## src/rtl/nn_mem_pkg.sv

```systemverilog
// Shared BRAM-side definitions for the layer output writer and the weight loaders:
// FSM state encodings and the BRAM read latency.
package nn_mem_pkg;

  typedef enum logic [1:0] {
    ST_IDLE   = 2'd0,
    ST_WRITE  = 2'd1,
    ST_VERIFY = 2'd2,
    ST_DONE   = 2'd3
  } mem_state_e;

  // Cycles from a read address on the BRAM port to its data on bram_dout.
  localparam int BRAM_RD_LAT = 2;

endpackage

```

## src/rtl/bram_addr_seq.sv

```systemverilog
// Base-plus-offset BRAM address counter with load, increment and terminal-count flag.
// The address wraps modulo 2^ADDR_WIDTH; the count is one bit wider so it never wraps.
module bram_addr_seq #(
  parameter int ADDR_WIDTH = 18,
  parameter int BASE_ADDR  = 0,
  parameter int LAST_CNT   = 7
) (
  input  logic                  clk,
  input  logic                  rst,
  input  logic                  load,
  input  logic                  inc,
  output logic [ADDR_WIDTH-1:0] addr,
  output logic [ADDR_WIDTH:0]   cnt,
  output logic                  last
);

  localparam int CW = ADDR_WIDTH + 1;

  logic [CW-1:0] cnt_q, cnt_d;

  // load wins over inc so a caller can restart the sequence on its final step.
  always_comb begin
    cnt_d = cnt_q;
    if (load) begin
      cnt_d = '0;
    end else if (inc) begin
      cnt_d = cnt_q + CW'(1);
    end
  end

  always_ff @(posedge clk) begin
    if (rst) begin
      cnt_q <= '0;
    end else begin
      cnt_q <= cnt_d;
    end
  end

  assign cnt  = cnt_q;
  assign addr = ADDR_WIDTH'(BASE_ADDR) + cnt_q[ADDR_WIDTH-1:0];
  assign last = (cnt_q == CW'(LAST_CNT));

endmodule

```

## src/rtl/layer_output_writer.sv

```systemverilog
// Snapshots a flat bus of NUM_WORDS words on start and streams them into consecutive
// BRAM addresses from BASE_ADDR. Define WRITER_VERIFY_EN to add a read-back check pass.
module layer_output_writer
  import nn_mem_pkg::*;
#(
  parameter int NUM_WORDS  = 8,
  parameter int W          = 8,
  parameter int ADDR_WIDTH = 18,
  parameter int BASE_ADDR  = 0
) (
  input  logic                   clk,
  input  logic                   rst,
  input  logic                   start,
  input  logic [NUM_WORDS*W-1:0] data_in,
  output logic                   bram_en,
  output logic                   bram_wen,
  output logic                   bram_ren,
  output logic [ADDR_WIDTH-1:0]  bram_addr,
  output logic [W-1:0]           bram_din,
  input  logic [W-1:0]           bram_dout,
  output logic                   busy,
  output logic                   done,
  output logic                   verify_err,
  output logic [1:0]             state_dbg
);

  // Handshake: start is a level request taken only in IDLE; done stays high while start
  // is held, and start must drop (returning to IDLE) before another burst is accepted.

  localparam int CW = ADDR_WIDTH + 1;

  mem_state_e state_q, state_d;
  logic [NUM_WORDS*W-1:0] snap_q, snap_d;
  logic                   bram_en_q, bram_en_d;
  logic                   bram_wen_q, bram_wen_d;
  logic [ADDR_WIDTH-1:0]  bram_addr_q, bram_addr_d;
  logic [W-1:0]           bram_din_q, bram_din_d;
  logic                   busy_q, busy_d;
  logic                   done_q, done_d;

  logic                  accept;
  logic                  rd_issue;
  logic                  seq_load, seq_inc, seq_last;
  logic [ADDR_WIDTH-1:0] seq_addr;
  logic [CW-1:0]         seq_cnt;
  logic [W-1:0]          word_sel;

  bram_addr_seq #(
    .ADDR_WIDTH (ADDR_WIDTH),
    .BASE_ADDR  (BASE_ADDR),
    .LAST_CNT   (NUM_WORDS - 1)
  ) u_addr_seq (
    .clk  (clk),
    .rst  (rst),
    .load (seq_load),
    .inc  (seq_inc),
    .addr (seq_addr),
    .cnt  (seq_cnt),
    .last (seq_last)
  );

  always_comb begin
    word_sel = '0;
    for (int k = 0; k < NUM_WORDS; k++) begin
      if (seq_cnt == CW'(k)) begin
        word_sel = snap_q[k*W +: W];
      end
    end
  end

`ifdef WRITER_VERIFY_EN
  // The verify pass keeps counting past the last read until the final compare lands.
  localparam logic [CW-1:0] VERIFY_END = CW'(NUM_WORDS - 1 + BRAM_RD_LAT);
  assign rd_issue = (state_q == ST_VERIFY) && (seq_cnt < CW'(NUM_WORDS));
`else
  assign rd_issue = 1'b0;
`endif

  always_comb begin
    state_d  = state_q;
    snap_d   = snap_q;
    seq_load = 1'b0;
    seq_inc  = 1'b0;
    accept   = 1'b0;
    case (state_q)
      ST_IDLE: begin
        if (start) begin
          snap_d   = data_in;
          seq_load = 1'b1;
          accept   = 1'b1;
          state_d  = ST_WRITE;
        end
      end
      ST_WRITE: begin
        seq_inc = 1'b1;
        if (seq_last) begin
          seq_load = 1'b1;
`ifdef WRITER_VERIFY_EN
          state_d  = ST_VERIFY;
`else
          state_d  = ST_DONE;
`endif
        end
      end
`ifdef WRITER_VERIFY_EN
      ST_VERIFY: begin
        seq_inc = 1'b1;
        if (seq_cnt == VERIFY_END) begin
          state_d = ST_DONE;
        end
      end
`endif
      ST_DONE: begin
        if (!start) begin
          state_d = ST_IDLE;
        end
      end
      default: state_d = ST_IDLE;
    endcase
  end

  // Port outputs are registered one cycle behind the FSM state that produces them.
  always_comb begin
    bram_wen_d  = (state_q == ST_WRITE);
    bram_en_d   = bram_wen_d || rd_issue;
    bram_addr_d = bram_en_d ? seq_addr : bram_addr_q;
    bram_din_d  = bram_wen_d ? word_sel : bram_din_q;
    busy_d      = (state_d != ST_IDLE) && (state_q != ST_DONE);
    done_d      = (state_q == ST_DONE);
  end

  always_ff @(posedge clk) begin
    if (rst) begin
      state_q     <= ST_IDLE;
      bram_en_q   <= 1'b0;
      bram_wen_q  <= 1'b0;
      bram_addr_q <= ADDR_WIDTH'(BASE_ADDR);
      bram_din_q  <= '0;
      busy_q      <= 1'b0;
      done_q      <= 1'b0;
    end else begin
      state_q     <= state_d;
      bram_en_q   <= bram_en_d;
      bram_wen_q  <= bram_wen_d;
      bram_addr_q <= bram_addr_d;
      bram_din_q  <= bram_din_d;
      busy_q      <= busy_d;
      done_q      <= done_d;
    end
  end

  always_ff @(posedge clk) begin
    snap_q <= snap_d;
  end

`ifdef WRITER_VERIFY_EN
  logic                 bram_ren_q, bram_ren_d;
  logic [BRAM_RD_LAT:0] chk_vld_q, chk_vld_d;
  logic [W-1:0]         chk_exp_q [BRAM_RD_LAT+1];
  logic [W-1:0]         chk_exp_d [BRAM_RD_LAT+1];
  logic                 err_q, err_d;

  // Expected words ride alongside each read until its data returns on bram_dout.
  always_comb begin
    bram_ren_d   = rd_issue;
    chk_vld_d    = {chk_vld_q[BRAM_RD_LAT-1:0], rd_issue};
    chk_exp_d[0] = word_sel;
    for (int i = 1; i <= BRAM_RD_LAT; i++) begin
      chk_exp_d[i] = chk_exp_q[i-1];
    end
    err_d = err_q;
    if (accept) begin
      err_d = 1'b0;
    end else if (chk_vld_q[BRAM_RD_LAT] && (bram_dout != chk_exp_q[BRAM_RD_LAT])) begin
      err_d = 1'b1;
    end
  end

  always_ff @(posedge clk) begin
    if (rst) begin
      bram_ren_q <= 1'b0;
      chk_vld_q  <= '0;
      err_q      <= 1'b0;
    end else begin
      bram_ren_q <= bram_ren_d;
      chk_vld_q  <= chk_vld_d;
      err_q      <= err_d;
    end
  end

  always_ff @(posedge clk) begin
    chk_exp_q <= chk_exp_d;
  end

  assign bram_ren   = bram_ren_q;
  assign verify_err = err_q;
`else
  logic unused_dout;
  assign unused_dout = ^{bram_dout, accept};
  assign bram_ren    = 1'b0;
  assign verify_err  = 1'b0;
`endif

  assign bram_en   = bram_en_q;
  assign bram_wen  = bram_wen_q;
  assign bram_addr = bram_addr_q;
  assign bram_din  = bram_din_q;
  assign busy      = busy_q;
  assign done      = done_q;
  assign state_dbg = state_q;

endmodule
```

## config.mk

```make
export PLATFORM = ihp-sg13g2
export DESIGN_NAME = layer_output_writer
export DESIGN_NICKNAME = d
export VERILOG_FILES = /design/src/rtl/nn_mem_pkg.sv /design/src/rtl/bram_addr_seq.sv /design/src/rtl/layer_output_writer.sv
export SDC_FILE = /design/constraint.sdc
export NUM_CORES = 1
export LEC_CHECK = 0
export BUFFER_PORTS_ARGS = -buffer_cell sg13g2_buf_4
export CELL_PAD_IN_SITES_DETAIL_PLACEMENT = 1
export CELL_PAD_IN_SITES_GLOBAL_PLACEMENT = 1
export CORE_MARGIN = 20
export CORE_UTILIZATION = 49
export DETAILED_ROUTE_END_ITERATION = 10
export PLACE_DENSITY_LB_ADDON = 0.12
export SETUP_SLACK_MARGIN = 0.15
export SKIP_LAST_GASP = 1
export SLEW_MARGIN = 15
export SYNTH_ARGS = -nofsm -noshare
export SYNTH_HDL_FRONTEND = slang
export SYNTH_SLANG_ARGS = --single-unit
```

## constraint.sdc

```tcl
create_clock -name clk -period 2.2 [get_ports clk]
set_input_delay 0.44 -clock clk [delete_from_list [all_inputs] [get_ports clk]]
set_output_delay 0.44 -clock clk [all_outputs]
set_load 0.05 [all_outputs]
```

# Word level (Yosys, flattened, before mapping)

Index checks and enable logic that the tools add are counted.

Output and inout port bits: 34
Logic and storage cells: 41
Bits of input ports: 75
Register bits after elaboration: 114

Reductions and logical operators: 6
Equality and inequality tests: 10
Muxes and demuxes: 16
Add/subtract/negate cells: 1

Operators by type and width:

| operator                | count |
|---|---|
| $eq A19 B3 Y1 const B   | 4 |
| $mux W8                 | 8 |
| $eq A19 B2 Y1 const B   | 2 |
| $add A19 B1 Y19 const B | 1 |
| $eq A19 B1 Y1 const B   | 1 |
| $logic_not A19 Y1       | 1 |
| $mux W2                 | 3 |
| $pmux W2 S3             | 1 |
| $mux W1                 | 3 |
| $eq A2 B1 Y1 const B    | 1 |
| $eq A2 B2 Y1 const B    | 1 |
| $logic_not A2 Y1        | 1 |
| $ne A2 B2 Y1 const B    | 1 |
| $pmux W1 S2             | 1 |
| $reduce_and A2 Y1       | 1 |
| $reduce_bool A2 Y1      | 1 |
| $reduce_or A2 Y1        | 1 |
| $logic_and A1 B1 Y1     | 1 |

# Logic depth before layout (Yosys ltp)

Gate-level depths: netlist (run 1).

Word-level depth: 9
Depth in mapped cells: 9
Gate-level depth less buffers: 5

# Cells and area by module

Synthesis (run 1) repeated with hierarchy kept, for this count alone.

Cell total of the unflattened synthesis: 475
Area total of the unflattened synthesis: 9940.9 um^2

Modules (own cells, without submodules):

| module              | seq. area each (um^2) | area each (um^2) | instances | cells each |
|---|---|---|---|---|
| layer_output_writer | 4653.9                | 7977.7           | 1         | 349 |
| bram_addr_seq       | 930.8                 | 1963.2           | 1         | 126 |

# Worst setup path before layout (run 1)

OpenSTA, ideal clock, no wires.

Path type: reg-to-reg
Start: register state_q[0] (netlist: state_dbg[0])
End: register u_addr_seq.cnt_q[16] (netlist: u_addr_seq.cnt[16])
Path slack: 0.960 ns
Required time: 2.081 ns
Data arrival time: 1.121 ns
Stages on the path, launching flop included: 8
Setup time: 0.119 ns
Path through: dfrbpq_1 nor2b_1 buf_2 nand4_1 buf_4 nor4_1 xnor2_1 nor2_1

Cells in the longest elaborated chain, start to end: 3
Elaborated cells on any way between the ends: 5
Classes of those cells: eq/ne: 1; mux: 2; reduce/logical: 2

RTL lines:

| element                                                 | line                       | RTL |
|---|---|---|
| start, declared                                         | layer_output_writer.sv:32  | `mem_state_e state_q, state_d;` |
| start signal, assigned                                  | layer_output_writer.sv:142 | `state_q <= state_d;` |
| $eq A2 B1 Y1 / $logic_not A2 Y1 (equally long branches) | layer_output_writer.sv:85  | `case (state_q)` |
| $pmux W1 S2                                             | layer_output_writer.sv:85  |  |
| $reduce_or A2 Y1 (no line)                              | --                         |  |
| end signal, assigned                                    | bram_addr_seq.sv:35        | `cnt_q <= cnt_d;` |
| end, declared                                           | bram_addr_seq.sv:19        | `logic [CW-1:0] cnt_q, cnt_d;` |

Several ways; a longest one is shown, not always the timed one.
A chain may end at the register's enable or synchronous reset.

# Worst setup path after layout (run 1)

Start: register u_addr_seq.cnt_q[14] (netlist: u_addr_seq.cnt[14])
End: register u_addr_seq.cnt_q[13] (netlist: u_addr_seq.cnt[13])

Cells in the longest elaborated chain, start to end: 4

RTL lines:

| element                    | line                      | RTL |
|---|---|---|
| $eq A19 B3 Y1              | bram_addr_seq.sv:41       | `assign last = (cnt_q == CW'(LAST_CNT));` |
| $mux W1                    | layer_output_writer.sv:96 | `if (seq_last) begin` |
| $pmux W1 S2                | layer_output_writer.sv:85 |  |
| $reduce_or A2 Y1 (no line) | --                        |  |

No other way between the ends.

==> metrics.md, run 1 <==
| Metric | Value |
|---|---|
| CTS Buffer Depth | `3` |
| Simple-Gate Fraction of Synth Area | `9.686%` |
| Synthesized area | `9478 sq um` |
| Clock Skew | `0.003716 ns` |
| CP max stage delay | `0.35 ns` |
| Worst Path Buf+Inv | `1` |
| Hold path depth | `2` |
| ANT nets after route | `0` |
| Layout area overhead | `38.63%` |
| Hold Path Sink | `busy` |
| Setup bufs post-CTS | `0` |
| Antenna cells | `0` |
| Max Cap Viol | `0` |
| Leak Pwr | `399.8 nW` |
| Total core area | `18880 sq um` |
| Synthesized-area fraction occupied by xor and xnor cells | `2.603%` |
| Power per cell area | `500.9 nW/um^2` |
| Hold Fails Final Rpt | `0` |
| CP endpoint kind | `flip-flop` |
| CTS root buf | `buf_8` |
| DRT iter0 DRCs | `170` |
| Clock Latency Late Sink | `0.36 ns` |
| Gr usage total | `8.411%` |
| Max-slew violations | `0` |
| Setup crit start kind | `flip-flop` |
| RSZ-0062 raised after global routing | `no` |
| Via count of the first global-routing pass | `4086` |
| Worst-Margin Slew | `0.3549 ns` |
| CP Depth | `6` |
| Setup CP Type | `reg -> reg` |
| Largest delay share family, worst path | `simple AND/OR/NAND/NOR gates` |
| Gate Count Post-Synth | `419` |
| Initial antenna violation count | `0` |
| Cell Chain, Critical Path | `nor4_1, nand4_1, or2_1, nand2b_2, buf_1, nor2_1` |
| Fraction of layout cells with a size suffix above 1 | `22.06%` |
| Standard-cell rows | `36` |
| DP Cell Count | `626` |
| HPWL Detailed | `14340 um` |
| Largest net degree at the start of global routing | `17` |
| Final nets | `752` |
| Via count | `3672` |
| Setup TNS | `0 ns` |
| Status | `complete, but fails checks` |
| Mean Syn Cell Area | `22.62 sq um` |
| Crit Reg-Reg Endpoint | `u_addr_seq.cnt[13]` |
| FF+latch count, synth | `114` |
| Design Power | `6.582 mW` |
| Routed wire length | `19270 um` |
| GRT Residual Overflow | `0` |
| Worst-path maximum fanout | `8` |
| PortBufs | `98` |
| Hold Crit Start | `rst` |
| Peak VDD IR | `7.567 mV` |
| Seq/Total Area, Yosys | `58.92%` |
| # hold bufs at CTS | `0` |
| Pins over their fanout limit | `1` |
| Largest family of logic cells by synthesized area | `multiplexers` |
| Final worst path period share | `67.26%` |
| First-pass GRT wire length | `29800 um` |
| R2r setup slk | `0.72 ns` |
| CTS tree | `done` |
| Max Fclk | `0.6758 GHz` |
| Total die area | `32070 sq um` |
| CTS H-tree lvls | `5` |
| Failing checks | `max-fanout violations` |
| Unique masters post-synth | `33` |
| Initial Util | `50.21%` |
| Post-cts resize count | `0` |
| Clock-pin transition on the worst setup and hold timing paths | `0.02 ns` |
| Vias per cell | `5.329` |
| Arr. time, crit path | `1.72 ns` |
| Crit path time final | `1.480 ns` |
| Post-synthesis compound-gate area fraction | `3.864%` |
| Worst R2R Path Depth | `6` |
| Die Y | `179.1 um` |
| Ys Warns | `1` |
| Tap Cells | `0` |
| Worst path slowest cell | `nand4_1` |
| Endpoints failing setup | `0` |
| Ports | `109` |
| Global placement routability congestion | `0.5491` |
| Die X | `179.1 um` |
| Layout Cells excl Fill | `689` |
| Relative slew slack | `85.84%` |
| # fillers | `1055` |
| Most frequent cells in the layout | `dfrbpq_1 (114), tiehi (114), buf_4 (98), mux2_1 (73), nand2_1 (40)` |
| CP required | `2.44 ns` |
| Mux contribution to synthesized area | `19.60%` |
| Worst R2R Start | `u_addr_seq.cnt[14]` |
| Num CTS Buffers | `49` |
| Drt pass-1 iters | `5` |
| Drt drc | `0` |
| Routed len/inst | `27.97 um` |
| Worst hold path type | `in -> reg` |
| Sink Count | `114` |
-- logic make-up (layout without fill, tap and decap cells) --
kind of cell    count (synthesis)  after routing
buf+inv                        53            209
mux                            87             87
flops                         114            114
xor+xnor                       17             17
simple gates                  108            108
other cells                     2            116
compound gates                 38             38
-- registers in the layout, summed over array words and instances, names as in the netlist --
register and count:
done 1, state_dbg 2, bram_addr 18, u_addr_seq.cnt 19
busy 1, bram_wen 1, bram_din 8, snap_q 64
-- cell usage after synthesis --
library cell / number / area share (%)
mux4_1: 14 / 5.6
nand3_1: 3 / 0.29
buf_4: 4 / 0.61
a22oi_1: 7 / 0.80
nand2b_2: 1 / 0.15
or2_1: 3 / 0.29
a21oi_1: 24 / 2.3
nand3b_1: 1 / 0.13
nor3_1: 7 / 0.67
tiehi: 1 / 0.077
buf_2: 14 / 1.3
nand4_1: 6 / 0.69
mux2_1: 73 / 14
o21ai_1: 5 / 0.48
a21o_1: 1 / 0.13
nor2b_1: 3 / 0.29
tielo: 1 / 0.077
nor4_1: 6 / 0.69
inv_1: 17 / 0.98
nor2_1: 27 / 2.1
dfrbpq_1: 114 / 59
and3_1: 1 / 0.13
and2_2: 1 / 0.11
or4_1: 1 / 0.15
nand2_1: 40 / 3.1
nand2b_1: 5 / 0.48
a221oi_1: 1 / 0.15
xnor2_1: 14 / 2.1
and4_1: 2 / 0.31
buf_1: 13 / 1.0
buf_8: 5 / 1.2
nor3_2: 1 / 0.17
xor2_1: 3 / 0.46
-- worst register-to-register path: cells and delay by family, from the launching register on --
kind | cells | stage delay (ns)
AND/OR/NAND/NOR | 5 | 0.95
buffers and inverters | 1 | 0.18
flip-flops | 1 | 0.22
-- area by class of cell --
class	count	area, sq um	area share [%]
multi-input cells	250	3389	25.79
clock inverters	14	76.20	0.5799
repair buffers	129	1651	12.57
tie cells	116	841.9	6.407
inverters	17	92.53	0.7042
clock buffers	49	1504	11.45
flip-flops and latches	114	5585	42.50
-- worst max path at each step --
stage	startpoint	to	slack [ns]
2_1_floorplan	state_dbg[0]	u_addr_seq.cnt[16]	0.96
3_3_place_gp	start	snap_q[15]	0.61
3_5_place_dp	start	snap_q[7]	0.60
4_1_cts	u_addr_seq.cnt[14]	u_addr_seq.cnt[5]	0.71
5_1_grt	u_addr_seq.cnt[14]	u_addr_seq.cnt[14]	0.58
6_report	u_addr_seq.cnt[14]	u_addr_seq.cnt[13]	0.72
-- routing by layer --
metal / track usage [%] / wire [um] / vias to the layer above
Metal1: - / - / 1972
Metal2: 23.61 / 11670 / 1648
Metal3: 11.48 / 7295 / 50
Metal4: 0 / 301 / 2
Metal5: 0 / 7 / -
-- where the power goes --
part / switching (mW) / internal (mW) / total, mW
Sequential: 0.0774 / 3.03 / 3.11
Clock: 0.859 / 2.17 / 3.03
Combinational: 0.192 / 0.256 / 0.448
Total: 1.13 / 5.45 / 6.58
-- per-stage QoR --
| step | util (%) | area, sq um | hold WS [ns] | worst slack [ns] |
|---|---|---|---|---|
| detailed placement | 61.24 | 11560 | 0.2962 | 0.5985 |
| global placement | 61.24 | 11560 | 0.2894 | 0.6125 |
| global route | 69.61 | 13140 | 0.2400 | 0.5775 |
| floorplan | - | 10310 | 0.2981 | 0.9599 |
| finish | 69.61 | 13140 | 0.2590 | 0.7203 |
| CTS | 69.61 | 13140 | 0.2423 | 0.7150 |
(Power assumes the default switching activity.)
==> inputs of run 2 (changes only) <==
- CORE_UTILIZATION: 49 -> 41
- clock period: 2.2 -> 1.2 ns (I/O delays scaled with it)
==> metrics.md, run 2 (synthesized netlist as in run 1, its figures left out) <==
| Metric | Value |
|---|---|
| Crit path time final | `1.164 ns` |
| Worst-Margin Slew | `0.2851 ns` |
| Worst-path maximum fanout | `4` |
| Layout Cells excl Fill | `733` |
| DP Cell Count | `654` |
| Via count of the first global-routing pass | `4278` |
| Num CTS Buffers | `49` |
| Combinational share of power | `7.5%` |
| Failing checks | `max-fanout violations` |
| CTS root buf | `buf_8` |
| DP Area | `12020 sq um` |
| Peak VDD IR | `7.887 mV` |
| Drt pass-1 iters | `4` |
| Largest Register | `snap_q` |
| Via count | `3723` |
| ANT nets after route | `0` |
| Highest routing layer actually used | `Metal4` |
| Sink Count | `114` |
| CTS Buffer Depth | `3` |
| Initial antenna violation count | `0` |
| Final nets | `796` |
| Max-slew violations | `0` |
| Internal cell power | `10.07 mW` |
| Sw Share | `16.67%` |
| HPWL Detailed | `14540 um` |
| Global placement routability congestion | `0.5373` |
| CP endpoint kind | `flip-flop` |
| Gr usage total | `7.218%` |
| Wire length on Metal4 | `218 um` |
| Endpoints failing setup | `0` |
| GRT Residual Overflow | `0` |
| Setup crit start kind | `flip-flop` |
| Final worst path period share | `97.03%` |
| Cell area after layout | `13950 sq um` |
| Initial Util | `42.39%` |
| Leak Pwr | `575.6 nW` |
| Power per cell area | `866.3 nW/um^2` |
| Sw Pwr | `2.016 mW` |
| CTS tree | `done` |
| Flip-flop count of the largest register after layout | `64` |
| CP max stage delay | `0.29 ns` |
| CP required | `1.45 ns` |
| Routed len/inst | `26.44 um` |
| Pins over their fanout limit | `1` |
| Clock Skew | `0.004769 ns` |
| DRT iter0 DRCs | `113` |
| First-pass GRT wire length | `29650 um` |
| Vias per cell | `5.079` |
| Arr. time, crit path | `1.41 ns` |
| Metal3 WL | `7748 um` |
| Die Y | `192.0 um` |
| Total die area | `36880 sq um` |
| Die X | `192.0 um` |
| CTS H-tree lvls | `5` |
| Ports | `109` |
| Clock share of power | `45.5%` |
| Sequential power share | `47.0%` |
| WL Metal2 | `11410 um` |
| Max Fclk | `0.8589 GHz` |
| Clock Latency Late Sink | `0.37 ns` |
| Worst path slowest cell | `or4_1` |
| Total core area | `22360 sq um` |
| RSZ-0062 raised after global routing | `yes` |
| Standard-cell rows | `39` |
| Largest net degree at the start of global routing | `17` |
| Max Cap Viol | `0` |
| PortBufs | `98` |
| Relative slew slack | `88.63%` |
| Routed wire length | `19380 um` |
| Hold Fails Final Rpt | `0` |
| Status | `complete, but fails checks` |
| Drt drc | `0` |
| Clock-pin transition on the worst setup and hold timing paths | `0.02 ns` |
| Setup TNS | `0 ns` |
| Worst hold path type | `in -> reg` |
| Antenna cells | `0` |
| Largest delay share family, worst path | `simple AND/OR/NAND/NOR gates` |
| Cell Chain, Critical Path | `buf_1, buf_2, nand2_1, or4_1, nor3_2, xnor2_1, nor2_2` |
| Layout area overhead | `47.22%` |
| Most common cell after layout, fill and taps aside | `tiehi` |
| R2r setup slk | `0.04 ns` |
| Fraction of layout cells with a size suffix above 1 | `30.42%` |
| Most frequent cells in the layout | `tiehi (114), dfrbpq_1 (107), buf_4 (106), mux2_1 (73), buf_8 (47)` |
| Tap Cells | `0` |
| Setup CP Type | `reg -> reg` |
| Worst Path Buf+Inv | `2` |
[run 2: stage by stage]
| stage | worst slack [ns] | power (mW) | hold slack (ns) | utilization, % |
|---|---|---|---|---|
| after floorplan | 0.1038 | 6.230 | 0.2981 | - |
| after global placement | 0.01429 | 6.568 | 0.2861 | 53.76 |
| after detailed placement | -0.06969 | 6.600 | 0.2958 | 53.76 |
| after CTS | 0.05328 | 12.16 | 0.02697 | 61.95 |
| after global routing | -0.02050 | 12.47 | 0.03020 | 62.41 |
| final | 0.03566 | 12.09 | 0.05074 | 62.41 |
[run 2: power groups by stage]
stage / sequential, mW / clock [mW] / combinational (mW)
global route: 5.71 / 5.78 / 0.983
floorplan: 5.72 / 0 / 0.514
global placement: 5.71 / 0 / 0.861
detailed placement: 5.72 / 0 / 0.878
finish: 5.68 / 5.50 / 0.906
CTS: 5.69 / 5.57 / 0.901
[run 2: path summary, 6_finish.rpt]
path                      from                  to  depth (start not counted)
max reg2reg  u_addr_seq.cnt[3]  u_addr_seq.cnt[14]                          7
min reg2reg       bram_addr[4]        bram_addr[4]                          2
max          u_addr_seq.cnt[3]  u_addr_seq.cnt[14]                          7
min                        rst        bram_addr[9]                          2
[run 2: timing repair]
item | 4_1_cts | 5_1_grt
gates resized for setup | 31 | 13
setup endpoints to repair | 37 | 53
endpoints found under the hold margin | 0 | 0
pin swaps | 34 | 5
setup buffers | 11 | 5
hold buffers | 0 | 0
[run 2: cell type report]
| cell class | count | area, sq um |
|---|---|---|
| Clock inverter | 14 | 76.20 |
| Sequential cell | 114 | 5597 |
| Clock buffer | 49 | 1504 |
| Timing Repair Buffer | 173 | 2281 |
| Multi-Input combinational cell | 250 | 3562 |
| Inverter | 17 | 92.53 |
| Tie cell | 116 | 841.9 |
| Fill cell | 1314 | 8406 |
[run 2: layer usage]
metal / vias to the layer above / GRT usage, %
Metal1: 2070 / -
Metal2: 1622 / 19.47
Metal3: 31 / 10.46
Metal4: 0 / 0
Metal5: - / 0
==> inputs of run 3 (changes only) <==
--- a/constraint.sdc
+++ b/constraint.sdc
@@ -3,2 +3,2 @@
 set_output_delay 0.24 -clock clk [all_outputs]
-set_load 0.05 [all_outputs]
+set_load 0.005 [all_outputs]
==> metrics.md, run 3 (synthesized netlist as in run 1, its figures left out) <==
| Metric | Value |
|---|---|
| Largest Register | `snap_q` |
| Total core area | `22360 sq um` |
| Hold Crit Start | `data_in[57]` |
| Final worst path period share | `93.20%` |
| Initial Util | `42.39%` |
| Crit-path most repeated cell | `buf_1` |
| Num CTS Buffers | `49` |
| Flip-flop count of the largest register after layout | `64` |
| Layout area overhead | `47.82%` |
| Final Core Density | `62.66%` |
| Routed wire length | `19750 um` |
| CTS H-tree lvls | `5` |
| Tap Cells | `0` |
| Hold path depth | `2` |
| Hold Fails Final Rpt | `0` |
| Most frequent cells in the layout | `tiehi (114), buf_4 (105), dfrbpq_1 (102), mux2_1 (73), buf_8 (50)` |
| Arr. time, crit path | `1.36 ns` |
| Final WS setup | `0.08160 ns` |
| Relative slew slack | `89.38%` |
| Power per cell area | `860.4 nW/um^2` |
| Antenna cells | `0` |
| Pins over their fanout limit | `1` |
| CTS root buf | `buf_8` |
| Max-slew violations | `0` |
| Initial antenna violation count | `0` |
| Crit Reg-Reg Endpoint | `state_dbg[1]` |
| CP max stage delay | `0.18 ns` |
| CP endpoint kind | `flip-flop` |
| Setup crit start kind | `flip-flop` |
| Die X | `192.0 um` |
| Clock Skew | `0.007082 ns` |
| Sink Count | `114` |
| Drt drc | `0` |
| Worst-path maximum fanout | `3` |
| Max Cap Viol | `0` |
| Peak VDD IR | `15.62 mV` |
| Largest net degree at the start of global routing | `17` |
| CTS tree | `done` |
| Cell Chain, Critical Path | `nor4_2, nand4_1, buf_2, or2_1, buf_1, buf_1, o21ai_1` |
| Setup CP Type | `reg -> reg` |
| ANT nets after route | `0` |
| Vias per cell | `5.073` |
| Fraction of layout cells with a size suffix above 1 | `29.77%` |
| Design Power | `12.06 mW` |
| Setup TNS | `0 ns` |
| Hold Slack | `0.06980 ns` |
| Leak Pwr | `567.2 nW` |
| Status | `complete, but fails checks` |
| Via count | `3749` |
| Worst-Margin Slew | `0.2662 ns` |
| Total die area | `36880 sq um` |
| Routed len/inst | `26.73 um` |
| First-pass GRT wire length | `30590 um` |
| Standard-cell rows | `39` |
| Drt pass-1 iters | `4` |
| PortBufs | `98` |
| Clock Latency Late Sink | `0.37 ns` |
| Most common cell after layout, fill and taps aside | `tiehi` |
| R2r setup slk | `0.08 ns` |
| Worst R2R Path Depth | `7` |
| CP required | `1.44 ns` |
| GRT Residual Overflow | `0` |
| Hold Path Sink | `snap_q[57]` |
| Gr usage total | `7.459%` |
| Ports | `109` |
| HPWL Detailed | `14800 um` |
| # hold bufs at CTS | `0` |
| Max Fclk | `0.8941 GHz` |
| Worst R2R Start | `u_addr_seq.cnt[14]` |
| Endpoints failing setup | `0` |
| Final nets | `802` |
| Worst path slowest cell | `dfrbpq_2` |
| Worst hold path type | `in -> reg` |
| DP Worst Slack | `0.03440 ns` |
| RSZ-0062 raised after global routing | `yes` |
| Die Y | `192.0 um` |
| Failing checks | `max-fanout violations` |
| Clock-pin transition on the worst setup and hold timing paths | `0.02 ns` |
| Global placement routability congestion | `0.5458` |
| DRT iter0 DRCs | `130` |
| CTS Buffer Depth | `3` |
| Via count of the first global-routing pass | `4262` |
| Crit path time final | `1.118 ns` |
## run 3: cell types whose count changed in the layout (fill, tap and decap cells not counted), sizes merged
| cell | previous run | this run |
|---|---|---|
| buf | 222 | 228 |
## run 3: power by group
group / internal (mW) / switching, mW
Combinational: 0.547 / 0.308
Sequential: 5.56 / 0.130
Clock: 3.98 / 1.54
Total: 10.1 / 1.98
## run 3: repair_timing
| action | CTS | global route |
|---|---|---|
| setup buffers | 14 | 5 |
| pin swaps | 22 | 11 |
| resized for setup | 31 | 25 |
| setup endpoints to repair | 98 | 76 |
## run 3: layout make-up
class	instances	area [sq um]
multi-input cells	250	3531
tie cells	116	841.9
clock inverters	14	76.20
repair buffers	179	2357
inverters	17	94.35
flip-flops and latches	114	5607
clock buffers	49	1504
fillers	1334	8350
## run 3: metrics by stage
step | cell area [sq um] | cells
after CTS | 13860 | 734
after global placement | 11990 | 657
final | 14010 | 739
after global routing | 14010 | 739
after floorplan | 10340 | 533
after detailed placement | 11990 | 657
## run 3: worst max path at each step
stage	from	slack (ns)	to	cells after the start
5_1_grt	u_addr_seq.cnt[14]	0.04	state_dbg[1]	7
3_5_place_dp	u_addr_seq.cnt[2]	0.03	u_addr_seq.cnt[15]	5
6_report	u_addr_seq.cnt[14]	0.08	state_dbg[1]	7
2_1_floorplan	u_addr_seq.cnt[3]	0.15	u_addr_seq.cnt[17]	9
4_1_cts	u_addr_seq.cnt[17]	0.10	u_addr_seq.cnt[16]	7
3_3_place_gp	u_addr_seq.cnt[14]	0.05	u_addr_seq.cnt[17]	7
## run 3: worst max-delay path, delay by kind of cell, from the launching register on
| kind | cells | cell delay (ns) |
|---|---|---|
| and+or+nand+nor | 3 | 0.45 |
| buffers and inverters | 3 | 0.29 |
| DFF | 1 | 0.18 |
| AOI/OAI and AO/OA | 1 | 0.08 |
## run 3: layer usage
metal,wire [um],track usage (%),up-vias
Metal3,7977,10.84,28
Metal1,-,-,2082
Metal4,122,0,0
Metal5,0,0,-
Metal2,11650,20.07,1639
